## src/rtl/uart_rx_frame_if.sv

```systemverilog
// rtl/uart_rx_frame_if.sv - received-word handshake bundle for the UART deframer
//
// Purpose: carries one received word plus its error flags from the deframer
// (master) to the consumer (slave) with a valid/ready transfer.
// Signals:
//   rx_data    word, bit 0 = first data bit on the line
//   rx_valid   rx_data holds an unconsumed word
//   rx_ready   consumer accept; transfer when rx_valid && rx_ready at a clk edge
//   rx_ferr    framing error on the held word
//   rx_perr    parity error on the held word
//   rx_overrun one-clk pulse when a completed frame was dropped
interface uart_rx_frame_if #(
    parameter int DATA_BITS = 8
) ();
    logic [DATA_BITS-1:0] rx_data;
    logic                 rx_valid;
    logic                 rx_ready;
    logic                 rx_ferr;
    logic                 rx_perr;
    logic                 rx_overrun;

    modport master (
        output rx_data,
        output rx_valid,
        output rx_ferr,
        output rx_perr,
        output rx_overrun,
        input  rx_ready
    );

    modport slave (
        input  rx_data,
        input  rx_valid,
        input  rx_ferr,
        input  rx_perr,
        input  rx_overrun,
        output rx_ready
    );
endinterface

```

## src/rtl/uart_rx_frame.sv

```systemverilog
// rtl/uart_rx_frame.sv - oversampling UART receive deframer with valid/ready output
//
// Purpose: synchronizes rxd, qualifies the start bit at its centre, shifts in
// DATA_BITS data bits LSB-first, checks the stop bit (and parity when the
// UART_RX_PARITY_EN macro is defined) and presents each word on a held output
// register with per-word error flags.
// Ports:
//   clk      system clock, rising edge
//   reset    asynchronous, active-high
//   os_tick  single-cycle strobe at OVERSAMPLE x baud
//   rxd      asynchronous serial line, idles high
//   busy     high whenever the receiver is not idle
//   rx       uart_rx_frame_if master: rx_data/rx_valid/rx_ready/rx_ferr/
//            rx_perr/rx_overrun
// Build option: UART_RX_PARITY_EN adds a parity bit between data and stop;
// without it rx_perr is always 0.
module uart_rx_frame #(
    parameter int DATA_BITS  = 8,
    parameter int OVERSAMPLE = 16,
    parameter int PARITY_ODD = 0
) (
    input  logic               clk,
    input  logic               reset,
    input  logic               os_tick,
    input  logic               rxd,
    output logic               busy,
    uart_rx_frame_if.master    rx
);
    localparam int TW = $clog2(OVERSAMPLE);
    localparam int BW = $clog2(DATA_BITS + 1);

    localparam logic [TW-1:0] LP_TICK_HALF = TW'(OVERSAMPLE / 2 - 1);
    localparam logic [TW-1:0] LP_TICK_LAST = TW'(OVERSAMPLE - 1);
    localparam logic [BW-1:0] LP_BIT_LAST  = BW'(DATA_BITS - 1);
    localparam logic          LP_ODD       = (PARITY_ODD != 0);

    localparam logic [2:0] S_IDLE      = 3'd0;
    localparam logic [2:0] S_START     = 3'd1;
    localparam logic [2:0] S_DATA      = 3'd2;
    localparam logic [2:0] S_PARITY    = 3'd3;
    localparam logic [2:0] S_STOP      = 3'd4;
    localparam logic [2:0] S_WAIT_IDLE = 3'd5;

    logic                 r_rxd_meta;
    logic                 r_rxd_sync;
    logic [2:0]           r_state;
    logic [TW-1:0]        r_tick;
    logic [BW-1:0]        r_bit;
    logic [DATA_BITS-1:0] r_shreg;
    logic [DATA_BITS-1:0] r_data;
    logic                 r_valid;
    logic                 r_ferr;
    logic                 r_perr;
    logic                 r_overrun;

    logic w_bit_edge;
    logic w_deliver;
    logic w_xfer;
    logic w_perr_word;

    // Bit-centre sample point for DATA, PARITY and STOP.
    assign w_bit_edge = os_tick && (r_tick == LP_TICK_LAST);
    assign w_deliver  = (r_state == S_STOP) && w_bit_edge;
    assign w_xfer     = r_valid && rx.rx_ready;

`ifdef UART_RX_PARITY_EN
    logic r_perr_int;
    assign w_perr_word = r_perr_int;
`else
    // No parity bit on the line, so the parity sense has nothing to act on.
    assign w_perr_word = LP_ODD & 1'b0;
`endif

    always_ff @(posedge clk or posedge reset) begin
        if (reset) begin
            r_rxd_meta <= 1'b1;
            r_rxd_sync <= 1'b1;
        end else begin
            r_rxd_meta <= rxd;
            r_rxd_sync <= r_rxd_meta;
        end
    end

    always_ff @(posedge clk or posedge reset) begin
        if (reset) begin
            r_state <= S_IDLE;
            r_tick  <= '0;
            r_bit   <= '0;
            r_shreg <= '0;
`ifdef UART_RX_PARITY_EN
            r_perr_int <= 1'b0;
`endif
        end else begin
            case (r_state)
                S_IDLE: begin
                    if (os_tick && !r_rxd_sync) begin
                        r_state <= S_START;
                        r_tick  <= '0;
                    end
                end
                S_START: begin
                    if (os_tick) begin
                        if (r_tick == LP_TICK_HALF) begin
                            // A glitch shorter than half a bit is a false start.
                            if (r_rxd_sync) begin
                                r_state <= S_IDLE;
                            end else begin
                                r_state <= S_DATA;
                                r_tick  <= '0;
                                r_bit   <= '0;
                            end
                        end else begin
                            r_tick <= r_tick + 1'b1;
                        end
                    end
                end
                S_DATA: begin
                    if (w_bit_edge) begin
                        r_shreg <= {r_rxd_sync, r_shreg[DATA_BITS-1:1]};
                        r_bit   <= r_bit + 1'b1;
                        r_tick  <= '0;
                        if (r_bit == LP_BIT_LAST) begin
`ifdef UART_RX_PARITY_EN
                            r_state <= S_PARITY;
`else
                            r_state <= S_STOP;
`endif
                        end
                    end else if (os_tick) begin
                        r_tick <= r_tick + 1'b1;
                    end
                end
`ifdef UART_RX_PARITY_EN
                S_PARITY: begin
                    if (w_bit_edge) begin
                        r_perr_int <= (^r_shreg) ^ r_rxd_sync ^ LP_ODD;
                        r_tick     <= '0;
                        r_state    <= S_STOP;
                    end else if (os_tick) begin
                        r_tick <= r_tick + 1'b1;
                    end
                end
`endif
                S_STOP: begin
                    if (w_bit_edge) begin
                        r_tick  <= '0;
                        // A low stop bit may be a break; wait for the line to idle.
                        r_state <= r_rxd_sync ? S_IDLE : S_WAIT_IDLE;
                    end else if (os_tick) begin
                        r_tick <= r_tick + 1'b1;
                    end
                end
                S_WAIT_IDLE: begin
                    if (r_rxd_sync) begin
                        r_state <= S_IDLE;
                    end
                end
                default: r_state <= S_IDLE;
            endcase
        end
    end

    always_ff @(posedge clk or posedge reset) begin
        if (reset) begin
            r_data    <= '0;
            r_valid   <= 1'b0;
            r_ferr    <= 1'b0;
            r_perr    <= 1'b0;
            r_overrun <= 1'b0;
        end else begin
            r_overrun <= 1'b0;
            if (w_deliver) begin
                // A transfer on the delivery edge frees the register for the new word.
                if (r_valid && !rx.rx_ready) begin
                    r_overrun <= 1'b1;
                end else begin
                    r_data  <= r_shreg;
                    r_ferr  <= !r_rxd_sync;
                    r_perr  <= w_perr_word;
                    r_valid <= 1'b1;
                end
            end else if (w_xfer) begin
                r_valid <= 1'b0;
            end
        end
    end

    assign busy          = (r_state != S_IDLE);
    assign rx.rx_data    = r_data;
    assign rx.rx_valid   = r_valid;
    assign rx.rx_ferr    = r_ferr;
    assign rx.rx_perr    = r_perr;
    assign rx.rx_overrun = r_overrun;
endmodule

```

## src/flat_wrapper.sv

```systemverilog
// flat-port wrapper written by rule: the top's interface ports become plain ports
module uart_rx_frame_flat 
#(
    parameter int DATA_BITS  = 8,
    parameter int OVERSAMPLE = 16,
    parameter int PARITY_ODD = 0
)
  (clk, reset, os_tick, rxd, busy, rx_rx_data, rx_rx_valid, rx_rx_ferr, rx_rx_perr, rx_rx_overrun, rx_rx_ready);
  uart_rx_frame_if #(.DATA_BITS(DATA_BITS)) rx_i ();
  input  logic clk;
  input  logic reset;
  input  logic os_tick;
  input  logic rxd;
  output logic busy;
  output wire logic [$bits(rx_i.rx_data)-1:0] rx_rx_data;
  output wire logic [$bits(rx_i.rx_valid)-1:0] rx_rx_valid;
  output wire logic [$bits(rx_i.rx_ferr)-1:0] rx_rx_ferr;
  output wire logic [$bits(rx_i.rx_perr)-1:0] rx_rx_perr;
  output wire logic [$bits(rx_i.rx_overrun)-1:0] rx_rx_overrun;
  input wire logic [$bits(rx_i.rx_ready)-1:0] rx_rx_ready;
  assign rx_rx_data = rx_i.rx_data;
  assign rx_rx_valid = rx_i.rx_valid;
  assign rx_rx_ferr = rx_i.rx_ferr;
  assign rx_rx_perr = rx_i.rx_perr;
  assign rx_rx_overrun = rx_i.rx_overrun;
  assign rx_i.rx_ready = rx_rx_ready;
  uart_rx_frame #(.DATA_BITS(DATA_BITS), .OVERSAMPLE(OVERSAMPLE), .PARITY_ODD(PARITY_ODD)) u_core (.clk(clk), .reset(reset), .os_tick(os_tick), .rxd(rxd), .busy(busy), .rx(rx_i));
endmodule
```

## config.mk

```make
export PLATFORM = ihp-sg13g2
export DESIGN_NAME = uart_rx_frame_flat
export DESIGN_NICKNAME = d
export VERILOG_FILES = /design/src/rtl/uart_rx_frame_if.sv /design/src/rtl/uart_rx_frame.sv /design/src/flat_wrapper.sv
export SDC_FILE = /design/constraint.sdc
export NUM_CORES = 1
export LEC_CHECK = 0
export BUFFER_PORTS_ARGS = -buffer_cell sg13g2_buf_2
export CAP_MARGIN = 15
export CORE_MARGIN = 25
export CORE_UTILIZATION = 40
export DETAILED_ROUTE_END_ITERATION = 10
export HOLD_SLACK_MARGIN = 0.03
export MAX_ROUTING_LAYER = Metal4
export PLACE_DENSITY = 0.68
export SLEW_MARGIN = 40
export SYNTH_ARGS = -nofsm -noshare
export SYNTH_HDL_FRONTEND = slang
export SYNTH_SLANG_ARGS = --single-unit
```

## constraint.sdc

```tcl
create_clock -name clk -period 1 [get_ports clk]
set_input_delay 0.05 -clock clk [delete_from_list [all_inputs] [get_ports clk]]
set_output_delay 0.05 -clock clk [all_outputs]
set_load 0.01 [all_outputs]
```

==> summary.txt, run 1 <==
Top cells by area, synth - dfrbpq_1, mux2_1, nor2_1, nand2b_1, a21oi_1
Port Buf Inserts - 16
Post-route DRC - 0
Failing checks - setup timing
Synth Instances - 130
Predominant post-synthesis flop cell - dfrbpq_1
Layout Nets - 194
Antenna-violating nets left - 0
Worst endpoint required time - 1.09 ns
Worst-path clk slew - 0.04 ns
Pins Over Slew Limit - 0
HP Class - primary input to async pin
Setup TNS Final - -0.00600 ns
Outcome - finished, violations left
Design area - 0.00335 sq mm
Post-synthesis sequential area ratio - 58.6%
Worst-Margin Slew - 0.216 ns
Tapcell count - 0
Die width - 132 um
Max FO, Critical Path - 5
Cell variety after synth - 31
Max-fanout violation count - 0
Fmax - 994 MHz
Worst Path Arrival - 1.10 ns
Initial antenna violation count - 0
Io pins - 18
Clk Latency, worst-skew pair - 0.22 ns
CTS sink count - 32
Cells after DPL - 168
Most frequent cells after synthesis - dfrbpq_1, mux2_1, nor2_1
Drt pass-1 iters - 4
First-pass GRT wire length - 7440 um
N_diodes - 0
Vias in the first global route - 1,148
Yosys top cell area share - 58.6%
CP Launch Type - flop
Internal Dissipation - 2420 uW
Fin cells - 194
Placed Instance Area - 0.00298 sq mm
Most numerous cell in the Yosys netlist - dfrbpq_1
Vias per cell - 5.70
Initial Utilization - 41.6%
H-Tree Depth - 3
Leak - 0.210 uW
DRT iter0 DRCs - 54
Area of the mapped netlist - 0.00268 sq mm
Switching part of the total - 18.8%
CTS Buf Count - 9
PD cells - 890 mW/mm^2
Final Skew - 0.00561 ns
Wire length per cell - 23.8 um
DR vias - 1,106
Period utilisation layout - 101%
Crit Path Class - flop to flop
DP Wirelength - 3310 um
Grt total ovfl - 0
Core Rows - 21
Gate power share - 13.4%
Seq pwr share - 62.6%
GRT Util Overall - 5.35%
Net Count, Synth - 135
Max VDD drop - 5380 uV
Fin. Hold Viols - 0
Die area - 0.0174 sq mm
Die Y - 132 um
Crit path capture type - flop
Routability cong. - 0.636
Drt total wl - 4620 um
Largest net degree at the start of global routing - 9
R2r setup slk - -0.006 ns
Setup slack after layout - -0.00574 ns
Worst slew margin relative to its limit - 91.4%
Root Buffer - buf_4
Clock share of power - 24.0%
Synthesized area per cell - 20.6 sq um
Net Switching - 561 uW
Share of cells above drive strength 1 - 30.4%
Min Tclk post-route - 1.01 ns
Core Region - 0.00644 sq mm
RSZ-0062 raised after global routing - yes
Largest area contributor in the netlist - dfrbpq_1
Post-synthesis register bit count - 32
Layout area overhead - 25.3%
Max cap viols - 0
Endpoints failing setup - 2
YS warnings - 1
CTS tree - done
Clock Path Buffers - 2
layout make-up:
type / instances / area, sq um
Clock buffer: 16 / 181
Fill cell: 374 / 3090
Inverter: 7 / 39.9
Multi-Input combinational cell: 84 / 1060
Sequential cell: 32 / 1580
Tie cell: 1 / 7.26
Timing Repair Buffer: 54 / 488
registers in the layout, summed over array words and instances (netlist names):
name	flops
u_core.r_rxd_meta	1
u_core.rx.rx_data	8
u_core.r_rxd_sync	1
u_core.r_bit	4
u_core.rx.rx_valid	1
u_core.rx.rx_overrun	1
u_core.r_state	3
u_core.r_shreg	8
u_core.r_tick	4
u_core.rx.rx_ferr	1
final timing paths:
| kind | start | to | cells past startpoint |
|---|---|---|---|
| min reg2reg | u_core.r_rxd_meta$_DFF_PP1_ | u_core.r_rxd_sync$_DFF_PP1_ | 0 |
| max reg2reg | u_core.r_state[1]$_DFFE_PP0P_ | u_core.r_tick[1]$_DFFE_PP0P_ | 7 |
| min in group clk | u_core.r_rxd_meta$_DFF_PP1_ | u_core.r_rxd_sync$_DFF_PP1_ | 0 |
| max | u_core.r_state[1]$_DFFE_PP0P_ | u_core.r_tick[1]$_DFFE_PP0P_ | 7 |
| min | reset | u_core.rx.rx_ferr$_DFFE_PP0P_ | 2 |
| max in group asynchronous | reset | u_core.r_bit[3]$_DFFE_PP0P_ | 3 |
what timing repair did:
item                                    4_1_cts  5_1_grt
gates resized for setup                       5       13
setup buffers                                 5        3
hold buffers                                  2        0
endpoints found under the setup margin       17       27
hold endpoints to repair                      3        0
pin swaps                                     4        9
power groups by stage:
| stage | registers, uW | clock network [uW] | logic [uW] |
|---|---|---|---|
| global route | 1870 | 796 | 441 |
| CTS | 1860 | 745 | 367 |
| finish | 1870 | 716 | 401 |
| detailed placement | 1880 | 0 | 340 |
| floorplan | 1900 | 0 | 188 |
| global placement | 1880 | 0 | 321 |
through the flow:
step	utilization (%)	total power, uW	hold WS [ns]	setup slack, ns
2_1_floorplan	-	2090	0.101	-0.0588
3_3_place_gp	46.3	2200	0.160	-0.00840
3_5_place_dp	46.3	2220	0.161	-0.0596
4_1_cts	50.7	2970	0.161	-0.0270
5_1_grt	52.1	3110	0.183	-0.0669
6_report	52.1	2980	0.169	-0.00574
per-layer routing:
layer | share of wire, % | GRT usage [%] | wire [um] | vias up
Metal3 | 43 | 6.08 | 1980 | 11
Metal1 | - | - | - | 599
Metal2 | 56 | 9.76 | 2610 | 496
Metal5 | 0 | - | 0 | -
Metal4 | 0.78 | 0 | 36 | 0
layout by cell type (no fill, tap or decap):
master	synthesis	routed
nand2_1	5	4
nand2b_1	8	6
o21ai_1	6	6
dlygate4sd3_1	0	2
buf_1	1	35
or4_1	1	1
nor2b_2	0	1
buf_2	2	21
buf_4	1	10
buf_8	2	2
nor4_2	0	4
dfrbpq_2	0	5
tielo	1	1
nand3_1	3	3
nor2b_1	2	1
mux2_2	1	1
or3_2	1	1
nor3_2	1	2
a221oi_1	2	2
dfrbpq_1	32	27
inv_1	7	6
a21oi_2	1	2
and2_1	1	1
inv_2	0	1
nand2_2	1	2
and4_2	0	1
a22oi_1	1	1
nand2b_2	1	3
nor2_2	1	3
a21o_1	3	3
xor2_1	2	2
nor3_1	2	1
nor2_1	12	10
a21oi_1	7	6
mux2_1	17	17
worst max-delay path, stage by stage (launching register included):
cell,delay [ns]
dfrbpq_2,0.20
buf_2,0.09
nand2b_1,0.07
a21oi_2,0.09
a221oi_1,0.09
buf_2,0.11
nand2b_2,0.13
o21ai_1,0.09
logic make-up after synthesis:
family                    after synthesis  synth area share, %
muxes                                  18                 12.3
and+or+nand+nor                        44                 15.3
buffers and inverters                  13                 4.68
DFF                                    32                 58.6
xor gates and xnor gates                2                 1.08
other                                   1                0.271
AOI/OAI and AO/OA                      20                 7.86
Power figures use the tool's default switching activity.
==> run 2, diff against run 1 <==
--- a/config.mk
+++ b/config.mk
@@ -17,3 +17,4 @@
 export SYNTH_ARGS = -nofsm -noshare
 export SYNTH_HDL_FRONTEND = slang
 export SYNTH_SLANG_ARGS = --single-unit
+export TNS_END_PERCENT = 30
==> summary.txt, run 2 (synthesis gave the netlist of run 1 again) <==
Core Rows - 21 (unchanged)
Max cap viols - 0 (unchanged)
Grt total ovfl - 0 (unchanged)
Antenna-violating nets left - 0 (unchanged)
HP Class - primary input to flop (was primary input to async pin)
Max FO, Critical Path - 7 (was 5)
Drt pass-1 iters - 4 (unchanged)
Endpoints failing setup - 7 (was 2)
Initial antenna violation count - 0 (unchanged)
Worst endpoint required time - 1.08 ns (was 1.09 ns)
N_diodes - 0 (unchanged)
Hold Worst Slack - 0.0580 ns (was 0.169 ns)
Clk Latency, worst-skew pair - 0.22 ns (about the same)
CTS Buf Count - 9 (unchanged)
Die width - 132 um (unchanged)
Routability cong. - 0.623 (was 0.636)
Drt total wl - 4560 um (was 4620 um)
WL Metal2 - 2630 um (was 2610 um)
Clock Path Buffers - 2 (unchanged)
Share of cells above drive strength 1 - 28.1% (was 30.4%)
Final Skew - 0.00693 ns (was 0.00561 ns)
Area of the multi-input gates - 0.00103 sq mm (was 0.00106 sq mm)
Cells after DPL - 168 (unchanged)
First-pass GRT wire length - 7030 um (was 7440 um)
FF/Latch Area - 0.00157 sq mm (was 0.00158 sq mm)
Outcome - finished, violations left (unchanged)
Wire length on Metal3 - 1890 um (was 1980 um)
Layout Nets - 196 (was 194)
Failing checks - setup timing (unchanged)
Metal4 routed WL - 49 um (was 36 um)
Die Y - 132 um (unchanged)
Worst-Margin Slew - 0.233 ns (was 0.216 ns)
Vias in the first global route - 1,100 (was 1,148)
Leak - 0.210 uW (about the same)
DRT iter0 DRCs - 52 (was 54)
Die area - 0.0174 sq mm (unchanged)
CTS sink count - 32 (unchanged)
CP Launch Type - flop (unchanged)
RSZ-0062 raised after global routing - yes (unchanged)
Fin. Hold Viols - 0 (unchanged)
Period utilisation layout - 105% (was 101%)
Core Region - 0.00644 sq mm (unchanged)
Worst slew margin relative to its limit - 90.7% (was 91.4%)
Min Tclk post-route - 1.05 ns (was 1.01 ns)
Wire length per cell - 23.3 um (was 23.8 um)
Worst Path Arrival - 1.13 ns (was 1.10 ns)
DP Wirelength - 3250 um (was 3310 um)
Crit Path Class - flop to flop (unchanged)
Commonest non-fill, non-tap cells in the layout - buf_1, dfrbpq_1, buf_2 (unchanged)
Port Buf Inserts - 16 (unchanged)
Initial Utilization - 41.6% (unchanged)
Io pins - 18 (unchanged)
Root Buffer - buf_4 (unchanged)
DR vias - 1,104 (was 1,106)
H-Tree Depth - 3 (unchanged)
Max-fanout violation count - 0 (unchanged)
Tapcell count - 0 (unchanged)
GRT Util Overall - 5.17% (was 5.35%)
CTS tree - done (unchanged)
Setup slack after layout - -0.0467 ns (was -0.00574 ns)
Vias per cell - 5.63 (was 5.70)
Max VDD drop - 5620 uV (was 5380 uV)
Crit path capture type - flop (unchanged)
PD cells - 885 mW/mm^2 (was 890 mW/mm^2)
Worst-path clk slew - 0.04 ns (about the same)
Commonest non-fill, non-tap cell in the layout - buf_1 (unchanged)
Largest net degree at the start of global routing - 9 (unchanged)
Fillcell total - 364 (was 374)
Pins Over Slew Limit - 0 (unchanged)
Fin cells - 196 (was 194)
Post-route DRC - 0 (unchanged)
Fmax - 955 MHz (was 994 MHz)
Layout area overhead - 25.4% (was 25.3%)
-- run 2: changes by cell type in the layout (fill, tap and decap cells not counted), sizes merged --
| cell | before | now |
|---|---|---|
| buf | 68 | 71 |
| dlygate4sd3 | 2 | 1 |
-- run 2: worst paths after layout --
kind | startpoint | slack [ns] | cells past startpoint | end
worst max-delay path | u_core.r_state[1]$_DFFE_PP0P_ | -0.05 | 6 | u_core.r_tick[2]$_DFFE_PP0P_
worst min-delay path | rx_rx_ready | 0.06 | 3 | u_core.rx.rx_overrun$_DFF_PP0_
worst max register to register | u_core.r_state[1]$_DFFE_PP0P_ | -0.05 | 6 | u_core.r_tick[2]$_DFFE_PP0P_
worst min register to register | u_core.r_rxd_meta$_DFF_PP1_ | 0.19 | 0 | u_core.r_rxd_sync$_DFF_PP1_
max in group asynchronous | reset | 0.55 | 3 | u_core.r_tick[2]$_DFFE_PP0P_
min in group asynchronous | reset | 0.14 | 2 | u_core.r_state[2]$_DFFE_PP0P_
-- run 2: layout make-up --
class	count	area share [%]
inverter	7	1.30
timing repair buffer	56	15.4
clock buffer	16	5.41
multi-input combinational	84	30.8
tie	1	0.216
sequential	32	46.9
-- run 2: power breakdown --
| part | switching, uW | internal (uW) | total [uW] |
|---|---|---|---|
| combinational | 227 | 166 | 393 |
| clock | 299 | 407 | 706 |
| sequential | 30.0 | 1840 | 1870 |
-- run 2: worst max-delay path, cell delays in order, from the launching register on --
cell and delay, ns:
dfrbpq_2 0.22, nand2b_2 0.14, a21oi_2 0.11, a221oi_1 0.10, buf_2 0.12, nand2b_2 0.13, o21ai_1 0.10
-- run 2: per-stage QoR --
stage	power, uW	cell area [sq um]	setup WS (ns)	util (%)	TNS [ns]
floorplan	2090	2680	-0.0600	-	-0.577
global placement	2200	2970	-0.00616	46.1	-0.0114
detailed placement	2230	2970	-0.0475	46.1	-0.391
CTS	2950	3220	-0.0199	50.1	-0.0818
global route	3080	3360	-0.122	52.1	-1.27
finish	2970	3360	-0.0467	52.1	-0.101
-- run 2: timing repair --
item	4_1_cts	5_1_grt
resized for setup	5	15
setup buffers	4	7
endpoints found under the setup margin	13	25
endpoints found under the hold margin	1	0
pin swaps	3	9
hold buffers	1	0
-- run 2: layer usage --
layer	global-route usage [%]	share of wire (%)
Metal2	9.65	58
Metal3	5.70	41
Metal4	0	1.1
Metal5	-	0
